### config.mk
export PLATFORM = ihp-sg13g2
export DESIGN_NAME = if_fetch_stage
export DESIGN_NICKNAME = d
export VERILOG_FILES = /design/src/rtl/if_fetch_stage.sv
export SDC_FILE = /design/constraint.sdc
export NUM_CORES = 1
export LEC_CHECK = 0
export BUFFER_PORTS_ARGS = -buffer_cell sg13g2_buf_2
export CORE_MARGIN = 20
export CORE_UTILIZATION = 45
export CTS_CLUSTER_DIAMETER = 120
export CTS_CLUSTER_SIZE = 6
export DETAILED_ROUTE_END_ITERATION = 8
export GPL_TIMING_DRIVEN = 0
export PLACE_DENSITY = 0.77
export SLEW_MARGIN = 30
export SYNTH_ARGS = -nofsm -noshare
export SYNTH_HDL_FRONTEND = slang
export SYNTH_SLANG_ARGS = --single-unit
### constraint.sdc
create_clock -name clk -period 2.9 [get_ports clk]
set_input_delay 0.58 -clock clk [delete_from_list [all_inputs] [get_ports clk]]
set_output_delay 0.58 -clock clk [all_outputs]
set_load 0.1 [all_outputs]
### src/rtl/if_fetch_stage.sv
// Instruction fetch: owns the PC, issues imem requests, loads the IF/ID register.
// Latency: 1 cycle from PC to IF/ID with a zero-wait memory (one instruction per cycle).
// Backpressure: stall_id withholds the request and freezes PC/IF/ID; imem_ready=0 inserts bubbles.
module if_fetch_stage #(
    parameter logic [15:0] RESET_PC = 16'h0000,
    parameter logic [15:0] PC_INC   = 16'd2
) (
    input  logic        clk,
    input  logic        rst_n,
    input  logic        stall_id,
    input  logic        redirect_valid,
    input  logic [15:0] redirect_pc,
    input  logic        halt,
    output logic        imem_req,
    output logic [15:0] imem_addr,
    input  logic [15:0] imem_rdata,
    input  logic        imem_ready,
    output logic        ifid_valid,
    output logic [15:0] ifid_instr,
    output logic [15:0] ifid_pc,
    output logic [15:0] ifid_pc_next,
    output logic        halted
);

    typedef enum logic [1:0] {
        S_FETCH  = 2'd0,
        S_WAIT   = 2'd1,
        S_HALTED = 2'd2
    } state_t;

    state_t      state;
    state_t      state_nxt;
    logic [15:0] pc;
    logic [15:0] pc_inc;
    logic        redirect_take;
    logic        halt_take;
    logic        accept;

    // Qualified events: redirect and halt are dead once halted; redirect beats halt.
    always_comb begin
        pc_inc        = pc + PC_INC;
        redirect_take = redirect_valid & (state != S_HALTED);
        halt_take     = halt & ~redirect_valid & (state != S_HALTED);
        accept        = imem_req & imem_ready;
    end

    // State register.
    always_ff @(posedge clk or negedge rst_n) begin
        if (!rst_n) begin
            state <= S_FETCH;
        end else begin
            state <= state_nxt;
        end
    end

    // Next state: redirect > halt > stall > accept > wait; HALTED only leaves via reset.
    always_comb begin
        state_nxt = state;
        if (state == S_HALTED) begin
            state_nxt = S_HALTED;
        end else if (redirect_take) begin
            state_nxt = S_FETCH;
        end else if (halt_take) begin
            state_nxt = S_HALTED;
        end else if (stall_id) begin
            state_nxt = state;
        end else if (imem_ready) begin
            state_nxt = S_FETCH;
        end else begin
            state_nxt = S_WAIT;
        end
    end

    // Outputs: request is suppressed in reset, when halted and when decode stalls.
    always_comb begin
        imem_req  = rst_n & (state != S_HALTED) & ~stall_id;
        imem_addr = pc;
        halted    = (state == S_HALTED);
    end

    // PC and IF/ID register, same priority as the state transitions.
    always_ff @(posedge clk or negedge rst_n) begin
        if (!rst_n) begin
            pc           <= RESET_PC;
            ifid_valid   <= 1'b0;
            ifid_instr   <= 16'h0000;
            ifid_pc      <= 16'h0000;
            ifid_pc_next <= 16'h0000;
        end else if (redirect_take) begin
            pc         <= redirect_pc;
            ifid_valid <= 1'b0;
        end else if (halt_take) begin
            ifid_valid <= 1'b0;
        end else if (accept) begin
            ifid_instr   <= imem_rdata;
            ifid_pc      <= pc;
            ifid_pc_next <= pc_inc;
            ifid_valid   <= 1'b1;
            pc           <= pc_inc;
        end else if (imem_req) begin
            ifid_valid <= 1'b0;
        end
    end

endmodule

==> key figures, run 1 <==
Place
  – Post-DP HPWL: 9550 um
  – Cell Count Post-Placement: 394
  – Pre-CTS setup slack: 544 ps
  – Number of buffers added on ports: ~100
  – DP Area: about 6500 sq um
  – Routability cong.: 0.545

Clock network
  – Clock Root Buffer: buf_4
  – CTS Hold Bufs: 0
  – CTS max path bufs: 2
  – Max H-tree Level: 4
  – Setup bufs post-CTS: 0
  – Clock slew at the register clock pins of the worst setup and hold paths: 30 ps
  – Post_cts resized: 0
  – Inserted Clock Buffers: 17
  – Clock sinks: between 60 and 70
  – Clock Latency Late Sink: 340 ps
  – TritonCTS clock tree: built

Routing
  – Vias/cell: 5.77
  – Post-DR wirelength/cell: about 29 um
  – Via count: 2453
  – DRT Pass-1 Iters: 4
  – DR DRC count: 0
  – Final WL: 12200 um
  – 1st-iter DRT viols: approximately 150
  – Routed Antenna Nets: 0

Yosys
  – Mapped Cells: ~260
  – Count of unique library cells instantiated by Yosys: 28
  – Yosys warnings: 1
  – Main area contributors after synthesis: dfrbpq_1, mux2_1, o21ai_1, nand2_1, xnor2_1
  – Sequential-to-total area share from yosys stat: 0.608
  – Synthesized area: between 5000 and 6000 sq um
  – Synth area leader: dfrbpq_1
  – Avg Cell Area, Syn: 20.2 sq um
  – Top-area cell type share of the netlist area: 0.608
  – Syn Nets: 302
  – FF+latch count, synth: 66

Cells and area
  – # diodes: 0
  – FILL cells: 610
  – Multi-input logic area: 1850 sq um
  – Final Instance Count excl. Fillers: about 430
  – Area Overhead vs Synth: 30.1%
  – Layout cell share with drive strength beyond 1: 0.322
  – Fin area: about 7000 sq um
  – Layout Nets: 451
  – Register area: 3230 sq um

GRT
  – First-pass GRT wire length: about 18000 um
  – Vias in the first global route: 2535
  – Initial antenna violation count: 0
  – Largest net degree at the start of global routing: 17
  – Gr usage total: 0.0769
  – Gr ovfl total: 0

Floorplan
  – Die Area: 22100 sq um
  – # IOs: 105
  – Starting Density: 0.463
  – Rows: 28
  – Die W: 149 um
  – Tapcells: 0
  – Core box area: 11500 sq um
  – Die H: 149 um

Pwr
  – Reg power frac: 0.503
  – Leakage: approximately 330 nW
  – Clk pwr share: 0.237
  – Overall Power: 2.97 mW
  – Sw Share: 0.324
  – Internal: 2.01 mW
  – PwrDens: 429 nW/um^2
  – Comb pwr share: 0.261
  – Peak VDD IR: 7750 uV
  – Sw power: 963 uW

Critical path
  – Setup Crit Path Kind: input pin to output port
  – Critical path data arrival time: roughly 1500 ps
  – CP Max Fanout: 6
  – CP required: 2320 ps
  – Critical Path Start Type: input pin
  – Crit path capture type: output port

Flow run
  – Max-cap violations: 0

Timing
  – Slew HR: 0.872
  – Final setup vio count: 0
  – Fin. max-slew vios: 0
  – Tmin final: 2070 ps
  – Fin. Hold Viols: 0
  – FMAX: 482 MHz
  – Fin Setup TNS: 0 ps
  – Clk_skew: roughly 5.6 ps
  – RSZ-0062 raised after global routing: no
  – Final period utilization: 0.715
  – Setup ws final: between 800 and 900 ps
  – Max-fanout violation count: 1
  – Slew @ Worst Pin: between 300 and 400 ps

Run status
  – Failing checks: max-fanout violations
  – Status: finished, violations left

Min path
  – Hold Path Class: flip-flop to flip-flop
## state kept, by name (all words and copies together), names as in the netlist
register      cells
ifid_pc_next     15
ifid_valid        1
ifid_instr       16
ifid_pc          16
imem_addr        16
state             2
## cell usage in the layout, fill, tap and decap left out, drive strengths merged, types with 2 or more instances in the layout
cell type    n
inv         26
nand4        3
a22oi       10
nor3         5
nand2       33
dfrbpq      66
nor2        12
buf        163
mux2        28
nand3        5
nand2b       3
o21ai       36
nor2b        8
xnor2       10
a21oi        5
nor4         2
xor2         4
## per-stage QoR
| step | hold slack [ps] | util |
|---|---|---|
| after global placement | 272 | 0.546 |
| after global routing | 296 | 0.603 |
| after CTS | 284 | 0.603 |
| after detailed placement | 275 | 0.562 |
| final | 283 | 0.603 |
| after floorplan | 275 | - |
## per-layer routing
| layer | GRT usage | wire [um] | up-vias |
|---|---|---|---|
| Metal5 | 0 | 0 | - |
| Metal4 | 0 | 141 | 0 |
| Metal3 | 0.129 | 5960 | 37 |
| Metal2 | 0.184 | 6090 | 1156 |
| Metal1 | - | - | 1260 |
## power by group through the flow
stage	registers, mW	logic [mW]	clock network [mW]
final	1.49	0.774	0.704
after global routing	1.50	0.809	0.748
after CTS	1.49	0.778	0.712
after detailed placement	1.51	0.775	0
after global placement	1.51	0.746	0
after floorplan	1.92	0.166	0
## Yosys cell counts
| cell | n |
|---|---|
| o21ai_1 | 36 |
| nand4_1 | 3 |
| nor2b_1 | 8 |
| buf_1 | 4 |
| xor2_1 | 4 |
| mux2_1 | 27 |
| a21o_1 | 1 |
| mux2_2 | 1 |
| or3_1 | 1 |
| inv_1 | 12 |
| nor2_2 | 1 |
| and2_1 | 1 |
| nor4_1 | 1 |
| nand2_1 | 33 |
| nor2_1 | 11 |
| buf_2 | 6 |
| dfrbpq_1 | 66 |
| a221oi_1 | 1 |
| xnor2_1 | 10 |
| nor3_1 | 5 |
| or2_2 | 1 |
| nand3_1 | 5 |
| a21oi_1 | 5 |
| nor4_2 | 1 |
| nand2b_1 | 3 |
| a22oi_1 | 10 |
| and3_1 | 1 |
| buf_4 | 6 |
## cell type report
type | instances | area share
multi-input cells | 170 | 0.268
plain buffers | 16 | 0.0246
clock inverters | 14 | 0.0110
flip-flops and latches | 66 | 0.467
clock buffers | 17 | 0.0566
repair buffers | 130 | 0.164
inverters | 12 | 0.00944
## kinds of logic after synthesis
logic type | after synthesis | synth area share
simple gates | 75 | 0.119
flops | 66 | 0.608
compound gates | 53 | 0.0954
mux | 28 | 0.0958
buf+inv | 28 | 0.0443
xor+xnor | 14 | 0.0382
## worst paths after layout
kind	slack, ps	start	cells after the start	to
max	830	rst_n	6	imem_req
min in group asynchronous	740	rst_n	3	ifid_pc_next[4]
min	280	ifid_pc_next[6]	2	ifid_pc_next[6]
min reg2reg	280	ifid_pc_next[6]	2	ifid_pc_next[6]
max reg2reg	1320	state[0]	9	ifid_pc[10]
max in group asynchronous	1680	rst_n	5	ifid_pc[9]
## worst max-delay path, stage by stage
cell     delay (ps)
buf_2            50
buf_1           120
buf_1           190
nor2b_1         200
and2_1          130
buf_2           220
(Power assumes the default switching activity.)
==> inputs of run 2 (changes only) <==
==> constraint.sdc (replaced) <==
create_clock -name clk -period 2 [get_ports clk]
set_input_delay 0.4 -clock clk [delete_from_list [all_inputs] [get_ports clk]]
set_output_delay 0.4 -clock clk [all_outputs]
set_load 0.1 [all_outputs]
==> run 2 against run 1 <==
  * The flow still finishes with violations (max-fanout violations)
  * Power up 45%
  * Largest power group unchanged
  * Largest cell class unchanged
  * Clock skew hardly changed
  * Register-to-register slack worse by 900 ps
  * Worst hold slack got worse by 72 ps
==> key figures, run 2 (synthesized netlist as in run 1, its figures left out) <==
Timing
  – Slew @ Worst Pin: 321 ps (unchanged)
  – Slew HR: 0.872 (unchanged)
  – Setup ws final: 216 ps (-609 ps)
  – Max-fanout violation count: 1 (unchanged)
  – Tmin final: 1780 ps
  – FMAX: 560 MHz
  – Fin. max-slew vios: 0 (unchanged)
  – Final setup vio count: 0 (unchanged)
  – Hold slack: 211 ps (-72.1 ps)
  – Fin. Hold Viols: 0 (unchanged)
  – Clk_skew: 5.61 ps (-0.00941 ps)
  – Final period utilization: 0.892
  – RSZ-0062 raised after global routing: no

Clock network
  – Clock Root Buffer: buf_4
  – Inserted Clock Buffers: 17 (unchanged)
  – CTS Hold Bufs: 0 (unchanged)
  – CTS max path bufs: 2 (unchanged)
  – Max H-tree Level: 4 (unchanged)
  – Clock sinks: 66 (unchanged)
  – Clock slew at the register clock pins of the worst setup and hold paths: 30 ps (about the same)
  – Clock Latency Late Sink: 340 ps (about the same)
  – Setup bufs post-CTS: 0 (unchanged)
  – TritonCTS clock tree: built

Routing
  – Post-DR wirelength/cell: 28.7 um (+0.22%)
  – Routed Antenna Nets: 0 (unchanged)
  – DRT Pass-1 Iters: 4 (unchanged)
  – 1st-iter DRT viols: 156 (+4.7%)
  – Final WL: 12200 um (+0.22%)
  – Vias/cell: 5.77 (about the same)
  – Via count: 2451 (-0.082%)
  – DR DRC count: 0 (unchanged)

Floorplan
  – # IOs: 105 (unchanged)
  – Core box area: 11500 sq um (unchanged)
  – Starting Density: 0.463 (unchanged)
  – Tapcells: 0 (unchanged)
  – Die Area: 22100 sq um (unchanged)
  – Rows: 28 (unchanged)
  – Die H: 149 um (unchanged)
  – Die W: 149 um (unchanged)

Cells and area
  – Final core occ: 0.603 (about the same)
  – # diodes: 0 (unchanged)
  – Most frequent cells in the layout: buf_2, dfrbpq_1, o21ai_1
  – Area Overhead vs Synth: 30.1% (about the same)
  – Fin area: 6920 sq um (about the same)
  – Commonest non-fill, non-tap cell in the layout: buf_2
  – Layout Nets: 451 (unchanged)
  – Layout cell share with drive strength beyond 1: 0.325 (+0.00235)

GRT
  – Gr usage total: 0.0769 (unchanged)
  – Initial antenna violation count: 0 (unchanged)
  – Gr ovfl total: 0 (unchanged)
  – Largest net degree at the start of global routing: 17 (unchanged)
  – Vias in the first global route: 2535 (unchanged)
  – First-pass GRT wire length: 18100 um (unchanged)

Run status
  – Failing checks: max-fanout violations
  – Status: finished, violations left

Critical path
  – Crit path from: rst_n
  – CP Max Fanout: 8 (+2)
  – R2R cell count: 9 (unchanged)
  – Reg2reg setup slack: 420 ps (-900 ps)
  – Critical path data arrival time: 1980 ps (+490 ps)
  – Critical Path Start Type: input pin
  – Setup Crit Path Kind: input pin to flip-flop
  – Reg2Reg Launch Point: state[0]
  – Reg2reg end: ifid_pc_next[2]
  – CP required: 2200 ps (-120 ps)
  – Setup crit end: ifid_pc[10]
  – Crit path capture type: flip-flop

Place
  – Routability cong.: 0.545 (unchanged)
  – Post-DP HPWL: 9550 um (unchanged)
  – Pre-CTS setup slack: -176 ps (-720 ps)
  – DP Area: 6450 sq um (unchanged)
  – Number of buffers added on ports: 104 (unchanged)

Min path
  – Hold Path Class: input pin to flip-flop
  – Hold Path Depth: 2 (unchanged)

Pwr
  – Peak VDD IR: 11200 uV (+45%)
  – PwrDens: 622 nW/um^2 (+45%)
  – Leakage: 328 nW (about the same)

Flow run
  – Max-cap violations: 0 (unchanged)
## run 2: cell types whose count changed in the layout (fill, tap and decap cells not counted)
cell | before | now
buf_1 | 30 | 29
buf_2 | 110 | 111
## run 2: power breakdown
| group | switching (mW) | total [mW] | internal, mW |
|---|---|---|---|
| clock network | 0.396 | 1.02 | 0.624 |
| registers | 0.124 | 2.16 | 2.04 |
| logic | 0.877 | 1.12 | 0.246 |
## run 2: timing repair
| action | 4_1_cts | 5_1_grt |
|---|---|---|
| gates resized for setup | 0 | 1 |
| hold endpoints to repair | 0 | 0 |
| endpoints found under the setup margin | 0 | 1 |
## run 2: stage by stage
| stage | cells | setup TNS, ps | total power, mW |
|---|---|---|---|
| 6_report | 425 | 0 | 4.31 |
| 4_1_cts | 425 | 0 | 4.33 |
| 3_3_place_gp | 368 | -11270 | 3.28 |
| 2_1_floorplan | 264 | 0 | 3.03 |
| 5_1_grt | 425 | 0 | 4.44 |
| 3_5_place_dp | 394 | -2590 | 3.31 |
## run 2: layout make-up
| cell class | instances | area (sq um) |
|---|---|---|
| Inverter | 12 | 65.3 |
| Sequential cell | 66 | 3230 |
| Buffer | 16 | 171 |
| Fill cell | 611 | 4560 |
| Clock inverter | 14 | 76.2 |
| Multi-Input combinational cell | 170 | 1850 |
| Clock buffer | 17 | 392 |
| Timing Repair Buffer | 130 | 1130 |
## run 2: how the worst min path moves through the flow
stage,slack [ps],startpoint,end
floorplan,280,state[0],state[0]
global placement,270,ifid_pc[5],ifid_pc[5]
detailed placement,270,ifid_pc[14],ifid_pc[14]
CTS,210,redirect_valid,state[0]
global route,210,redirect_valid,state[0]
finish,210,redirect_valid,state[0]
## run 2: layer usage
layer | global-route usage | wire length, um | up-vias
Metal1 | - | - | 1261
Metal2 | 0.184 | 6090 | 1146
Metal3 | 0.129 | 5970 | 44
Metal4 | 0 | 156 | 0
Metal5 | 0 | 0 | -
## run 2: worst max-delay path, cell delays in order
cell and delay (ps):
buf_2 50, buf_1 120, buf_2 160, nor2b_1 170
nand4_1 120, buf_1 180, buf_4 130, buf_1 170
buf_2 150, buf_1 190, o21ai_1 140
==> inputs of run 3 (changes only) <==
--- a/config.mk
+++ b/config.mk
@@ -5,6 +5,7 @@
 export SDC_FILE = /design/constraint.sdc
 export NUM_CORES = 1
 export LEC_CHECK = 0
+export ABC_AREA = 1
 export BUFFER_PORTS_ARGS = -buffer_cell sg13g2_buf_2
 export CORE_MARGIN = 20
 export CORE_UTILIZATION = 45
@@ -13,6 +14,7 @@
 export DETAILED_ROUTE_END_ITERATION = 8
 export GPL_TIMING_DRIVEN = 0
 export PLACE_DENSITY = 0.77
+export SKIP_LAST_GASP = 1
 export SLEW_MARGIN = 30
 export SYNTH_ARGS = -nofsm -noshare
 export SYNTH_HDL_FRONTEND = slang
==> run 3 against run 2 <==
  * The flow still finishes with violations (max-fanout violations)
  * Wire length is 2.0% lower
  * Area after synthesis down 3.3%
  * Worst hold slack improved by 27 ps
  * First-iteration DRC count decreased by 30%
  * Global-route usage increased by 0.051 points
  * Utilization grew 1.5 points
  * Sequential cell count unchanged
  * Non-clock buffer count decreased by 9
  * Register-to-register slack got worse by 250 ps
  * Fmax decreased by 3.4%
  * Critical path type unchanged
  * Largest cell class unchanged
  * Highest routed layer unchanged
==> key figures, run 3 <==
Clock network
  – Clock Root Buffer: buf_4
  – Max H-tree Level: 4 (unchanged)
  – Clock sinks: 66 (unchanged)
  – Inserted Clock Buffers: 17 (unchanged)
  – Clock slew at the register clock pins of the worst setup and hold paths: 30 ps (about the same)
  – CTS Hold Bufs: 0 (unchanged)
  – TritonCTS clock tree: built
  – Clock Latency Late Sink: 330 ps (about the same)
  – CTS max path bufs: 2 (unchanged)

Yosys
  – Avg Cell Area, Syn: 18.3 sq um (-9.2%)
  – Post-synth top cells: dfrbpq_1, nand2_1, inv_1
  – Count of unique library cells instantiated by Yosys: 21 (-25%)
  – Synth area leader: dfrbpq_1
  – Main area contributors after synthesis: dfrbpq_1, mux2_1, nand2_1, nand3_1, a21oi_1
  – FF+latch count, synth: 66 (unchanged)
  – Main synth FF type: dfrbpq_1
  – Top-count cell post-synth: dfrbpq_1
  – Mapped Cells: 281 (+6.4%)
  – Top-area cell type share of the netlist area: 0.629 (+0.0210)
  – Yosys warnings: 1 (unchanged)
  – Synthesized area: 5140 sq um (-3.3%)
  – Syn Nets: 319 (+5.6%)
  – Sequential-to-total area share from yosys stat: 0.629 (+0.0210)

Critical path
  – CP required: 2210 ps (about the same)
  – CP Max Fanout: 8 (unchanged)
  – Critical path data arrival time: 2060 ps (+80 ps)
  – R2R cell count: 10 (+1)
  – Reg2reg setup slack: 170 ps (-250 ps)
  – Critical Path Start Type: input pin
  – Setup crit end: ifid_pc[2]
  – Crit path from: rst_n
  – Reg2reg end: ifid_pc_next[14]
  – Reg2Reg Launch Point: imem_addr[1]
  – Crit path capture type: flip-flop
  – Setup Crit Path Kind: input pin to flip-flop

Run status
  – Status: finished, violations left
  – Failing checks: max-fanout violations

Floorplan
  – Die W: 147 um (-1.2%)
  – Rows: 27 (-3.6%)
  – Die H: 147 um (-1.2%)
  – Die Area: 21600 sq um (-2.4%)
  – # IOs: 105 (unchanged)
  – Core box area: 10900 sq um (-5.3%)
  – Tapcells: 0 (unchanged)
  – Starting Density: 0.473 (+0.00948)

GRT
  – Gr ovfl total: 0 (unchanged)
  – Initial antenna violation count: 0 (unchanged)
  – First-pass GRT wire length: 18000 um (-0.40%)
  – Vias in the first global route: 2512 (-0.91%)
  – Gr usage total: 0.0774 (+0.000511)
  – Largest net degree at the start of global routing: 17 (unchanged)

Place
  – Cell Count Post-Placement: 406 (+3.0%)
  – Number of buffers added on ports: 104 (unchanged)
  – Routability cong.: 0.522 (-4.3%)
  – Post-DP HPWL: 9590 um (+0.37%)

Timing
  – Fin. max-slew vios: 0 (unchanged)
  – Fin Setup TNS: 0 ps (unchanged)
  – Fin. Hold Viols: 0 (unchanged)
  – Final setup vio count: 0 (unchanged)
  – Slew @ Worst Pin: 298 ps (-23.5 ps)
  – Max-fanout violation count: 1 (unchanged)
  – Clk_skew: 3.33 ps (-2.28 ps)
  – FMAX: 541 MHz (-3.4%)
  – Final period utilization: 0.924 (+0.0315)
  – Slew HR: 0.881 (+0.00938)
  – Tmin final: 1850 ps (+62.9 ps)
  – RSZ-0062 raised after global routing: no

Pwr
  – Sw power: 1.55 mW (+11%)
  – Leakage: 303 nW (-7.6%)
  – Internal: 2.95 mW (+1.2%)
  – PwrDens: 670 nW/um^2 (+7.6%)
  – Peak VDD IR: 8950 uV (-20%)
  – Sw Share: 0.345 (+0.0207)
  – Clk pwr share: 0.224 (-0.013)
  – Overall Power: 4.50 mW (+4.4%)
  – Comb pwr share: 0.286 (+0.025)
  – Reg power frac: 0.490 (-0.012)

Routing
  – 1st-iter DRT viols: 109 (-30%)
  – Via count: 2389 (-2.5%)
  – DR DRC count: 0 (unchanged)
  – Routed Antenna Nets: 0 (unchanged)
  – Vias/cell: 5.47 (-5.2%)
  – DRT Pass-1 Iters: 4 (unchanged)
  – Final WL: 12000 um (-2.0%)
  – Post-DR wirelength/cell: 27.4 um (-4.7%)

Cells and area
  – Layout cell share with drive strength beyond 1: 0.309 (-0.0158)
  – Layout Nets: 463 (+2.7%)
  – FILL cells: 573 (-6.2%)
  – # diodes: 0 (unchanged)
  – Area Overhead vs Synth: 30.7%
  – Final Instance Count excl. Fillers: 437 (+2.8%)
  – Most frequent cells in the layout: buf_2, dfrbpq_1, inv_1
  – Commonest non-fill, non-tap cell in the layout: buf_2
  – Final core occ: 0.618 (+0.0149)

Min path
  – Hold Path Depth: 3 (+1)
  – Hold Path Class: input pin to flip-flop

Flow run
  – Max-cap violations: 0 (unchanged)
## run 3: cell families after synthesis
| logic type | count (synthesis) | share of synthesized area |
|---|---|---|
| AO/OA/AOI/OAI | 41 | 0.0734 |
| flip-flops | 66 | 0.629 |
| multiplexers | 18 | 0.0635 |
| AND/OR/NAND/NOR | 108 | 0.175 |
| buffers and inverters | 48 | 0.0596 |
## run 3: through the flow
step	hold WS [ps]	instance area (sq um)	worst slack (ps)
detailed placement	285	6240	-520
CTS	219	6710	55.9
global placement	280	6090	-367
floorplan	280	5140	164
finish	238	6720	153
global route	228	6720	16.2
## run 3: final cells by class
class	count	area, sq um	area share
Multi-Input combinational cell	167	1600	0.239
Clock inverter	14	76.2	0.0113
Buffer	12	103	0.0154
Sequential cell	66	3230	0.481
Timing Repair Buffer	125	1110	0.165
Clock buffer	17	392	0.0583
Inverter	36	203	0.0302
## run 3: worst max-delay path, stage by stage
cell and delay, ps:
buf_2 60, buf_1 170, buf_4 190, buf_2 160
nand3_1 140, nor2_1 80, buf_1 170, buf_1 140
buf_2 150, buf_1 130, buf_2 160, a21oi_1 90
## run 3: worst min-delay path by stage
stage                          start          endpoint  slack, ps
finish                redirect_pc[0]      imem_addr[0]        240
global route          redirect_pc[0]      imem_addr[0]        230
CTS                   redirect_pc[0]      imem_addr[0]        220
detailed placement  ifid_pc_next[15]  ifid_pc_next[15]        290
global placement          ifid_pc[1]        ifid_pc[1]        280
floorplan               imem_addr[0]        ifid_pc[0]        280
## run 3: power groups by stage
stage          combinational [mW]  sequential, mW  clock (mW)
2_1_floorplan               0.265            2.95           0
3_3_place_gp                 1.27            2.21           0
3_5_place_dp                 1.29            2.22           0
4_1_cts                      1.29            2.21        1.03
5_1_grt                      1.34            2.22        1.09
6_report                     1.28            2.20        1.01
## run 3: repair_timing
| item | CTS | global route |
|---|---|---|
| gates resized for setup | 3 | 2 |
| setup buffers | 0 | 0 |
| endpoints found under the setup margin | 8 | 8 |
## run 3: layer usage
metal	vias up	GRT usage	wire length [um]
Metal1	1266	-	-
Metal2	1087	0.203	6760
Metal3	36	0.117	5090
Metal4	0	0	128
Metal5	-	0	0
